**config.mk**
```make
export PLATFORM = ihp-sg13g2
export DESIGN_NAME = prog_loader_flat
export DESIGN_NICKNAME = d
export VERILOG_FILES = /design/src/rtl/prog_loader_if.sv /design/src/rtl/prog_loader.sv /design/src/flat_wrapper.sv
export SDC_FILE = /design/constraint.sdc
export NUM_CORES = 1
export LEC_CHECK = 0
export BUFFER_PORTS_ARGS = -buffer_cell sg13g2_buf_2
export CAP_MARGIN = 30
export CORE_MARGIN = 35
export CORE_UTILIZATION = 58
export CTS_CLUSTER_SIZE = 4
export DETAILED_ROUTE_END_ITERATION = 12
export GPL_TIMING_DRIVEN = 0
export PLACE_DENSITY = 0.82
export RECOVER_POWER = 25
export SLEW_MARGIN = 10
export SYNTH_ARGS = -nofsm -noshare
export SYNTH_HDL_FRONTEND = slang
export SYNTH_SLANG_ARGS = --single-unit
```
**constraint.sdc**
```tcl
create_clock -name clk -period 1.78 [get_ports clk]
set_input_delay 0.178 -clock clk [delete_from_list [all_inputs] [get_ports clk]]
set_output_delay 0.178 -clock clk [all_outputs]
set_load 0.02 [all_outputs]
```
**src/rtl/prog_loader_if.sv**
```systemverilog
// Byte-stream and instruction-memory write bus for the boot loader.
// The loader side uses the slave modport; the host/memory side uses master.
interface prog_loader_if;
   logic        in_valid;
   logic [7:0]  in_data;
   logic        in_ready;
   logic        imem_we;
   logic [31:0] imem_addr;
   logic [31:0] imem_wdata;

   modport master (
      output in_valid, in_data,
      input  in_ready, imem_we, imem_addr, imem_wdata
   );

   modport slave (
      input  in_valid, in_data,
      output in_ready, imem_we, imem_addr, imem_wdata
   );
endinterface

```
**src/rtl/prog_loader.sv**
```systemverilog
// Boot loader: receives a length/payload/checksum byte frame, writes little-endian
// words into instruction memory and releases the core only after a verified load.
module prog_loader #(
   parameter int          IMEM_WORDS = 256,
   parameter logic [31:0] BASE_ADDR  = 32'h0000_0000
) (
   input  logic         clk,
   input  logic         rst,
   input  logic         i_start,
   prog_loader_if.slave bus,
   output logic         o_core_hold,
   output logic         o_done,
   output logic         o_error
);

   localparam logic [2:0] ST_IDLE   = 3'd0;
   localparam logic [2:0] ST_LEN_LO = 3'd1;
   localparam logic [2:0] ST_LEN_HI = 3'd2;
   localparam logic [2:0] ST_DATA   = 3'd3;
   localparam logic [2:0] ST_CSUM   = 3'd4;
   localparam logic [2:0] ST_DONE   = 3'd5;
   localparam logic [2:0] ST_ERR    = 3'd6;

   localparam logic [16:0] LP_MAX_WORDS = 17'(IMEM_WORDS);

   logic [2:0]  r_state;
   logic [15:0] r_len;
   logic [15:0] r_word_idx;
   logic [1:0]  r_byte_idx;
   logic [7:0]  r_csum;
   logic [23:0] r_word;
   logic        r_we;
   logic [31:0] r_addr;
   logic [31:0] r_wdata;

   logic        w_in_ready;
   logic        w_xfer;
   logic [15:0] w_len_next;

   // NOTE: every output here is a decode of the state register alone, and each is
   // assigned a default first so no path through the case can leave one unassigned.
   always_comb begin
      w_in_ready  = 1'b0;
      o_core_hold = 1'b1;
      o_done      = 1'b0;
      o_error     = 1'b0;
      case (r_state)
         ST_LEN_LO, ST_LEN_HI, ST_DATA, ST_CSUM: w_in_ready = 1'b1;
         ST_DONE: begin
            o_core_hold = 1'b0;
            o_done      = 1'b1;
         end
         ST_ERR:  o_error = 1'b1;
         default: ;
      endcase
   end

   assign w_xfer     = bus.in_valid && w_in_ready;
   assign w_len_next = {bus.in_data, r_len[7:0]};

   assign bus.in_ready   = w_in_ready;
   assign bus.imem_we    = r_we;
   assign bus.imem_addr  = r_addr;
   assign bus.imem_wdata = r_wdata;

   // NOTE: all state updates use non-blocking assignment so every register samples
   // the pre-edge values, independent of statement order within this block.
   always_ff @(posedge clk or negedge rst) begin
      if (!rst) begin
         r_state    <= ST_IDLE;
         r_len      <= '0;
         r_word_idx <= '0;
         r_byte_idx <= '0;
         r_csum     <= '0;
         r_word     <= '0;
         r_we       <= 1'b0;
         r_addr     <= '0;
         r_wdata    <= '0;
      end else begin
         r_we <= 1'b0;
         case (r_state)
            ST_IDLE, ST_DONE, ST_ERR: begin
               if (i_start) begin
                  r_state    <= ST_LEN_LO;
                  r_csum     <= '0;
                  r_byte_idx <= '0;
                  r_word_idx <= '0;
               end
            end

            ST_LEN_LO: begin
               if (w_xfer) begin
                  r_len[7:0] <= bus.in_data;
                  r_state    <= ST_LEN_HI;
               end
            end

            ST_LEN_HI: begin
               if (w_xfer) begin
                  r_len[15:8] <= bus.in_data;
                  if ({1'b0, w_len_next} > LP_MAX_WORDS) begin
                     r_state <= ST_ERR;
                  end else if (w_len_next == 16'd0) begin
                     r_state <= ST_CSUM;
                  end else begin
                     r_state <= ST_DATA;
                  end
               end
            end

            ST_DATA: begin
               if (w_xfer) begin
                  r_csum     <= r_csum + bus.in_data;
                  r_byte_idx <= r_byte_idx + 2'd1;
                  if (r_byte_idx == 2'd3) begin
                     // Top byte goes straight to the write register; no lane storage.
                     r_we       <= 1'b1;
                     r_wdata    <= {bus.in_data, r_word};
                     r_addr     <= BASE_ADDR + {14'd0, r_word_idx, 2'b00};
                     r_word_idx <= r_word_idx + 16'd1;
                     if (r_word_idx == r_len - 16'd1) begin
                        r_state <= ST_CSUM;
                     end
                  end else begin
                     r_word[{r_byte_idx, 3'b000} +: 8] <= bus.in_data;
                  end
               end
            end

            ST_CSUM: begin
               if (w_xfer) begin
                  r_state <= (bus.in_data == r_csum) ? ST_DONE : ST_ERR;
               end
            end

            default: r_state <= ST_IDLE;
         endcase
      end
   end

endmodule
```
**src/flat_wrapper.sv**
```systemverilog
// flat-port wrapper written by rule: the top's interface ports become plain ports
module prog_loader_flat 
#(
   parameter int          IMEM_WORDS = 256,
   parameter logic [31:0] BASE_ADDR  = 32'h0000_0000
)
  (clk, rst, i_start, o_core_hold, o_done, o_error, bus_in_valid, bus_in_data, bus_in_ready, bus_imem_we, bus_imem_addr, bus_imem_wdata);
  prog_loader_if bus_i ();
  input  logic clk;
  input  logic rst;
  input  logic i_start;
  output logic o_core_hold;
  output logic o_done;
  output logic o_error;
  input wire logic [$bits(bus_i.in_valid)-1:0] bus_in_valid;
  input wire logic [$bits(bus_i.in_data)-1:0] bus_in_data;
  output wire logic [$bits(bus_i.in_ready)-1:0] bus_in_ready;
  output wire logic [$bits(bus_i.imem_we)-1:0] bus_imem_we;
  output wire logic [$bits(bus_i.imem_addr)-1:0] bus_imem_addr;
  output wire logic [$bits(bus_i.imem_wdata)-1:0] bus_imem_wdata;
  assign bus_i.in_valid = bus_in_valid;
  assign bus_i.in_data = bus_in_data;
  assign bus_in_ready = bus_i.in_ready;
  assign bus_imem_we = bus_i.imem_we;
  assign bus_imem_addr = bus_i.imem_addr;
  assign bus_imem_wdata = bus_i.imem_wdata;
  prog_loader #(.IMEM_WORDS(IMEM_WORDS), .BASE_ADDR(BASE_ADDR)) u_core (.clk(clk), .rst(rst), .i_start(i_start), .bus(bus_i), .o_core_hold(o_core_hold), .o_done(o_done), .o_error(o_error));
endmodule
```
==> results of run 1 <==
==> synth_stat cells, drive strengths merged, types with 14 or more instances <==
cell	number	area, µm²
dfrbpq	118	5780
mux2	86	1560
buf	61	593
nand2	37	269
nor2	37	276
o21ai	37	336
a21oi	26	236
inv	26	147
xnor2	25	363
xor2	19	276
nand4	14	152
==> routing by layer <==
layer	GRT usage (%)	vias up	wire [µm]
Metal4	0.407	2	1890
Metal3	10.6	268	9580
Metal1	-	2470	-
Metal2	19.2	2331	12700
Metal5	0	-	3
==> cell type report <==
type,count,area share [%]
timing repair buffer,134,9.07
inverter,26,1.10
clock buffer,49,6.43
clock inverter,10,0.409
multi-input combinational,374,34.1
buffer,61,4.62
tie,16,0.872
sequential,118,43.4
==> logic make-up after synthesis <==
group,Yosys count,share of synthesized area [%]
XOR/XNOR,44,5.78
AND/OR/NAND/NOR,165,13.8
AO/OA/AOI/OAI,79,7.02
other,1,0.0657
multiplexers,86,14.1
flip-flops,118,52.4
buffers and inverters,88,6.84
==> path summary, 6_finish.rpt <==
path / to / from / cells after the start
max: u_core.r_state[0] / u_core.r_len[1] / 11
min: u_core.r_len[12] / bus_in_data[4] / 3
max reg2reg: u_core.r_state[0] / u_core.r_len[1] / 11
min reg2reg: u_core.bus.imem_wdata[23] / u_core.r_word[23] / 1
max in group asynchronous: u_core.r_len[0] / rst / 4
min in group asynchronous: u_core.r_len[2] / rst / 2
==> power by group through the flow <==
stage | logic [mW] | clock network [mW] | registers (mW)
floorplan | 1.50 | 0 | 4.63
global placement | 1.84 | 0 | 4.66
detailed placement | 1.99 | 0 | 4.68
CTS | 2.08 | 2.15 | 4.64
global route | 2.38 | 2.29 | 4.70
finish | 2.20 | 2.15 | 4.66
==> registers in the layout (all words and copies together), names as in the netlist <==
name / count
u_core.r_state: 3
u_core.r_byte_idx: 2
u_core.r_word: 24
u_core.r_len: 16
u_core.bus.imem_wdata: 32
u_core.bus.imem_we: 1
u_core.r_csum: 8
u_core.bus.imem_addr: 16
u_core.r_word_idx: 16
==> critical path, cell delays in order (launching register included) <==
cell and delay (ps):
dfrbpq_1 170, buf_4 90, nor4_2 230, nand4_1 150
buf_2 120, or3_1 170, mux2_1 130, o21ai_1 160
nand4_1 150, buf_2 120, a22oi_1 90, o21ai_1 90
==> through the flow <==
step | setup slack, ps | hold WS (ps)
4_1_cts | 0.894 | 4.29
2_1_floorplan | 223 | 273
3_3_place_gp | -44.7 | 289
6_report | -16.4 | 18.9
3_5_place_dp | -522 | 302
5_1_grt | -160 | 16.2
==> what timing repair did <==
item / 4_1_cts / 5_1_grt
gates cloned: 0 / 0
setup buffers: 13 / 14
hold buffers: 0 / 0
endpoints found under the setup margin: 39 / 40
pin swaps: 11 / 20
gates resized for setup: 16 / 11
==> flow_summary.ini, run 1 <==
[layout]
fin_area_um2 = 13300
register_area_um2 = 5780
nets = 792
drive_gt1_share_pct = 19.4
syn_to_final_growth_pct = 20.6
fin_cells = 788
diodes = 0
fillers = 751
final_common_cell = dfrbpq_1
multi_input_area_um2 = 4530
final_cell_mix = dfrbpq_1 (116), buf_1 (105), mux2_1 (86), buf_2 (72), buf_4 (41)
post-route-util_pct = 73.1

[die]
die-height_um = 208
tap_cells = 0
core_area_um2 = 18200
boundaryPins = 81
num_rows = 35
start_util_pct = 60.6
die_area_um2 = 43300
fp.dieW_um = 208

[clock_tree]
numCtsBuffers = 49
h-tree-depth = 5
clockBufferDepth = 3
clk_latency_ps = 420
clock-sinks = 118
cts.reportedPaths.clkPinSlew_ps = 40
cts_root_buf = buf_4
cts_tree = done

[global_route]
grt_usage_pct = 7.33
grt_pass1_wl_um = 35900
grt_pass1_vias = 4902
gr-total-overflow = 0
grt_max_degree = 17
antenna_found_initial = 0

[detailed_routing]
wl_um = 24200
dr_total_vias = 5071
drc_errors = 0
viasPerCell = 6.44
first_pass_iters = 4
drtIter0Drc = 424
ant_nets = 0
wl_per_cell_um = 30.7

[power]
power.share.clock_pct = 23.8
netSwitchingPower_mw = 2.25
powerDensity_nw_per_um2 = 677
power.internal_mw = 6.77
ir_worst_vdd_mv = 6.61
switching_share_pct = 25.0
share_seq_of_total_power_pct = 51.7
p_leak_nw = 408
power_mw = 9.02
power.share.combinational_pct = 24.5

[timing]
setup_viol = 3
skew_ps = 9.01
fanout_violations = 1
period_needed_ps = 1800
rsz0062_at_grt = true
relSlewSlack_pct = 88.4
setup_tns_ps = -28.2
fmax_mhz = 557
worstMarginPinSlew_ps = 290
fin_crit_sh_pct = 101
hold_violations = 0
setup_slack_ps = -16.4
drv_slew = 0

[logic_synthesis]
ys_types = 36
ys_seq_elements = 118
synth.avg_cell_area_um2 = 19.0
yosys_warnings = 1
ys_seq_area_share_pct = 52.4
synth_cells = 581
ys.flop_type = dfrbpq_1
syn_area_um2 = 11000

[placed_design]
port_buffers = 62
place_congestion = 0.521
dpl_cell_area_um2 = 12000
dp_cells = 703
hpwlAfterDp_um = 17800

[worst_setup_path]
critPathRequiredTime_ps = 2080
cp-start-kind = flop
end_kind = flop
regToRegSetupSlack_ps = -20
arrival_ps = 2090
cp_max_fo = 8
path_class = reg -> reg

[worst_hold_path]
hp-class = in -> reg

[outcome]
violations = max-fanout violations, negative setup slack
status = finished, violations left

[flow_run]
cap_violations = 0
Note: power is estimated with default switching activity, not from simulation.
==> run 2, diff against run 1 <==
- ABC_AREA: unset -> 0
- CORE_UTILIZATION: 58 -> 52
- PLACE_DENSITY: 0.82 -> 0.77
- clock period: 1.78 -> 1.6 ns (I/O delays scaled with it)
==> flow_summary.ini, run 2 (same netlist as run 1, synthesis figures left out) <==
[layout]
multi_input_area_um2 = 4600
nets = 815
largest_reg_flops = 32
drive_gt1_share_pct = 23.7
fin_area_um2 = 14300
syn_to_final_growth_pct = 29.9
fillers = 843
post-route-util_pct = 70.5
final_common_cell = buf_1
register_area_um2 = 5800
final_cell_mix = buf_1 (113), dfrbpq_1 (106), mux2_1 (86), buf_2 (80), buf_8 (49)
diodes = 0

[die]
start_util_pct = 54.3
fp.dieW_um = 216
die_area_um2 = 46500
boundaryPins = 81
tap_cells = 0
die-height_um = 216
num_rows = 37
core_area_um2 = 20300

[worst_setup_path]
crit_chain = buf_2 -> nand3b_1 -> a21o_1 -> a221oi_1 -> buf_2 -> nand4_1 -> nor2_2 -> buf_8 -> buf_16 -> nand4_1 -> xnor2_1 -> nor2_1
regToRegSetupSlack_ps = -70
cp_max_fo = 7
crit_cells = 12
critPathRequiredTime_ps = 1840
reg2regPathDepth = 12
slowest_stage = dfrbpq_2
timing.rr.start = u_core.r_state[2]
path_class = reg -> reg
r2r-end = u_core.r_word_idx[14]
arrival_ps = 1910
max_stage_delay_ps = 200
cp_top_family = simple AND/OR/NAND/NOR gates
end_kind = flop
worst-path-buf-inv = 4
cp-start-kind = flop

[placed_design]
hpwlAfterDp_um = 18200
port_buffers = 62
place_ws_ps = -671
place_congestion = 0.514
dpl_cell_area_um2 = 12000

[global_route]
antenna_found_initial = 0
grt_max_degree = 17
grt_pass1_vias = 5158
grt_usage_pct = 7.35
grt_pass1_wl_um = 38500
gr-total-overflow = 0

[power]
ir_worst_vdd_mv = 16.3
powerDensity_nw_per_um2 = 846
p_leak_nw = 506
power_mw = 12.1

[detailed_routing]
wl_um = 25800
first_pass_iters = 4
wl_per_cell_um = 31.8
drc_errors = 0
viasPerCell = 6.42
ant_nets = 0
drtIter0Drc = 363
dr_total_vias = 5208

[clock_tree]
h-tree-depth = 5
cts_root_buf = buf_8
clock-sinks = 118
clk_latency_ps = 370
numCtsBuffers = 49
clockBufferDepth = 3
cts.reportedPaths.clkPinSlew_ps = 20
cts_tree = done

[timing]
drv_slew = 0
skew_ps = 15.8
rsz0062_at_grt = true
fmax_mhz = 600
setup_viol = 10
hold_violations = 0
relSlewSlack_pct = 88.8
period_needed_ps = 1670
fin_crit_sh_pct = 104
fanout_violations = 1
worstMarginPinSlew_ps = 281
setup_slack_ps = -66.3

[worst_hold_path]
hp-class = in -> reg
hold_start = bus_in_data[6]
whs_endpoint = u_core.r_len[14]
holdPathStages = 3

[outcome]
status = finished, violations left
violations = max-fanout violations, negative setup slack

[flow_run]
cap_violations = 0
[run 2: cell types whose count changed in the layout (fill, tap and decap cells not counted), sizes merged]
cell         before  now
buf             243  266
dlygate4sd3       0    1
dlygate4sd2       1    0
[run 2: area by class of cell]
type | instances | area share, %
Buffer | 54 | 4.13
Clock buffer | 49 | 10.5
Clock inverter | 10 | 0.380
Inverter | 26 | 1.04
Multi-Input combinational cell | 374 | 32.1
Sequential cell | 118 | 40.5
Tie cell | 16 | 0.810
Timing Repair Buffer | 164 | 10.6
[run 2: how the worst max path moves through the flow]
| stage | from | endpoint | slack, ps |
|---|---|---|---|
| finish | u_core.r_state[2] | u_core.r_word_idx[14] | -70 |
| global route | u_core.r_state[2] | u_core.r_word_idx[9] | -200 |
| CTS | u_core.r_state[2] | u_core.r_word_idx[15] | -70 |
| detailed placement | u_core.r_state[2] | u_core.r_word_idx[14] | -670 |
| global placement | u_core.r_state[2] | u_core.r_word_idx[15] | -230 |
| floorplan | u_core.r_state[2] | u_core.r_word_idx[9] | 40 |
[run 2: layer usage]
| layer | routed length, µm | GRT usage (%) | share of wire [%] |
|---|---|---|---|
| Metal2 | 13900 | 19.4 | 54 |
| Metal5 | 8 | 0 | 0.031 |
| Metal4 | 1730 | 0.378 | 6.7 |
| Metal3 | 10100 | 10.6 | 39 |
[run 2: stage by stage]
stage	std cells	hold WS, ps	setup TNS [ps]
after floorplan	596	257	0
after global placement	658	296	-24630
after detailed placement	704	306	-18330
after CTS	799	77.7	-352
after global routing	811	99.6	-1780
final	811	96.6	-371
[run 2: power breakdown]
group          switching, mW  internal, mW  total [mW]
registers              0.375          4.93        5.31
clock network           1.20          2.98        4.17
logic                   1.36          1.28        2.65
[run 2: worst min-delay path: stages]
cell and delay, ps:
buf_2 60, inv_1 110, o21ai_1 90
[run 2: repair_timing]
item	in CTS	in global routing
hold buffers	1	0
endpoints found under the hold margin	1	0
endpoints found under the setup margin	79	65
gates resized for setup	42	48
pin swaps	27	29
setup buffers	42	19
==> run 3, diff against run 2 <==
--- a/config.mk
+++ b/config.mk
@@ -15,2 +15,3 @@
 export GPL_TIMING_DRIVEN = 0
+export MAX_ROUTING_LAYER = Metal4
 export PLACE_DENSITY = 0.77
==> constraint.sdc (replaced) <==
create_clock -name clk -period 1.6 [get_ports clk]
set_input_delay 0.24 -clock clk [delete_from_list [all_inputs] [get_ports clk]]
set_output_delay 0.24 -clock clk [all_outputs]
set_load 0.02 [all_outputs]
==> flow_summary.ini, run 3 (same netlist as run 1, synthesis figures left out) <==
[outcome]
status = finished, violations left
violations = max-fanout violations, negative setup slack

[timing]
rsz0062_at_grt = true
hold_slack_ps = 95.4
setup_viol = 9
setup_slack_ps = -74.1
fmax_mhz = 597
setup_tns_ps = -392
fin_crit_sh_pct = 105
worstMarginPinSlew_ps = 275
drv_slew = 0
fanout_violations = 1
skew_ps = 17.7
period_needed_ps = 1670
hold_violations = 0
relSlewSlack_pct = 89.0

[detailed_routing]
drtIter0Drc = 356
drc_errors = 0
dr_total_vias = 5184
ant_nets = 0
wl_per_cell_um = 31.7
viasPerCell = 6.41
first_pass_iters = 4
wl_um = 25600

[power]
ir_worst_vdd_mv = 13.2
p_leak_nw = 507
powerDensity_nw_per_um2 = 847
power_mw = 12.1

[layout]
final_cell_mix = buf_1 (113), dfrbpq_1 (104), mux2_1 (86), buf_2 (77), buf_8 (50)
fin_cells = 809
diodes = 0
largest_reg_flops = 32
fin_area_um2 = 14300
nets = 813
drive_gt1_share_pct = 23.9
final_common_cell = buf_1
post-route-util_pct = 70.5
syn_to_final_growth_pct = 29.9

[worst_setup_path]
end_kind = flop
critPathRequiredTime_ps = 1840
cp-start-kind = flop
cp_max_fo = 7
crit_chain = buf_8 -> xnor2_1 -> nand3_1 -> a221oi_1 -> buf_2 -> nand4_1 -> nor2_2 -> buf_8 -> buf_16 -> nand4_1 -> xnor2_1 -> nor2_1
regToRegSetupSlack_ps = -70
max_stage_delay_ps = 190
arrival_ps = 1920
worst-path-buf-inv = 4
slowest_stage = dfrbpq_1
path_class = reg -> reg
cp_top_family = simple AND/OR/NAND/NOR gates

[global_route]
grt_pass1_wl_um = 38500
grt_max_degree = 17
grt_usage_pct = 10.1
gr-total-overflow = 0
antenna_found_initial = 0
grt_pass1_vias = 5153

[placed_design]
dpl_cell_area_um2 = 12000
hpwlAfterDp_um = 18200
dp_cells = 704
port_buffers = 62
place_congestion = 0.639
place_ws_ps = -671

[clock_tree]
cts.reportedPaths.clkPinSlew_ps = 30
clk_latency_ps = 370
clockBufferDepth = 3
h-tree-depth = 5
clock-sinks = 118
numCtsBuffers = 49
holdBufCountCts = 0
cts_root_buf = buf_8
cts_tree = done

[die]
core_area_um2 = 20300
boundaryPins = 81
die_area_um2 = 46500
start_util_pct = 54.3
num_rows = 37
fp.dieW_um = 216
tap_cells = 0
die-height_um = 216

[worst_hold_path]
hp-class = in -> reg

[flow_run]
cap_violations = 0
## run 3: changes by cell type in the layout (fill, tap and decap cells not counted), sizes merged
cell,delta
dlygate4sd3,-1
buf,-1
## run 3: final timing paths
kind	cells after the start	from	end
setup / recovery	12	u_core.r_state[0]	u_core.r_word_idx[14]
hold / removal	3	bus_in_data[4]	u_core.r_len[12]
setup reg to reg	12	u_core.r_state[0]	u_core.r_word_idx[14]
hold reg to reg	2	u_core.r_len[14]	u_core.r_len[14]
max in group asynchronous	4	rst	u_core.bus.imem_addr[4]
min in group asynchronous	2	rst	u_core.bus.imem_wdata[23]
## run 3: worst register-to-register path: stages (launching register included)
cell	delay [ps]
dfrbpq_1	190
buf_8	90
xnor2_1	100
nand3_1	140
a221oi_1	190
buf_2	130
nand4_1	160
nor2_2	100
buf_8	100
buf_16	70
nand4_1	120
xnor2_1	120
nor2_1	50
## run 3: area by class of cell
cell class,count,area (µm²)
Inverter,26,149
Buffer,54,601
Fill cell,837,6000
Tie cell,16,116
Sequential cell,118,5810
Timing Repair Buffer,162,1510
Clock inverter,10,54.4
Clock buffer,49,1500
Multi-Input combinational cell,374,4600
## run 3: power by group
part,internal (mW),switching [mW]
Clock,2.98,1.20
Combinational,1.29,1.35
Sequential,4.94,0.392
## run 3: timing repair
action | in CTS | in global routing
setup buffers | 42 | 18
resized for setup | 42 | 52
cloned | 0 | 0
endpoints found under the setup margin | 79 | 63
endpoints found under the hold margin | 0 | 0
pin swaps | 27 | 28
## run 3: routing by layer
metal | track usage [%] | vias up | routed length, µm
Metal1 | - | 2511 | -
Metal2 | 19.5 | 2451 | 14200
Metal3 | 10.5 | 222 | 10100
Metal4 | 0.217 | 0 | 1340
Metal5 | - | - | 0
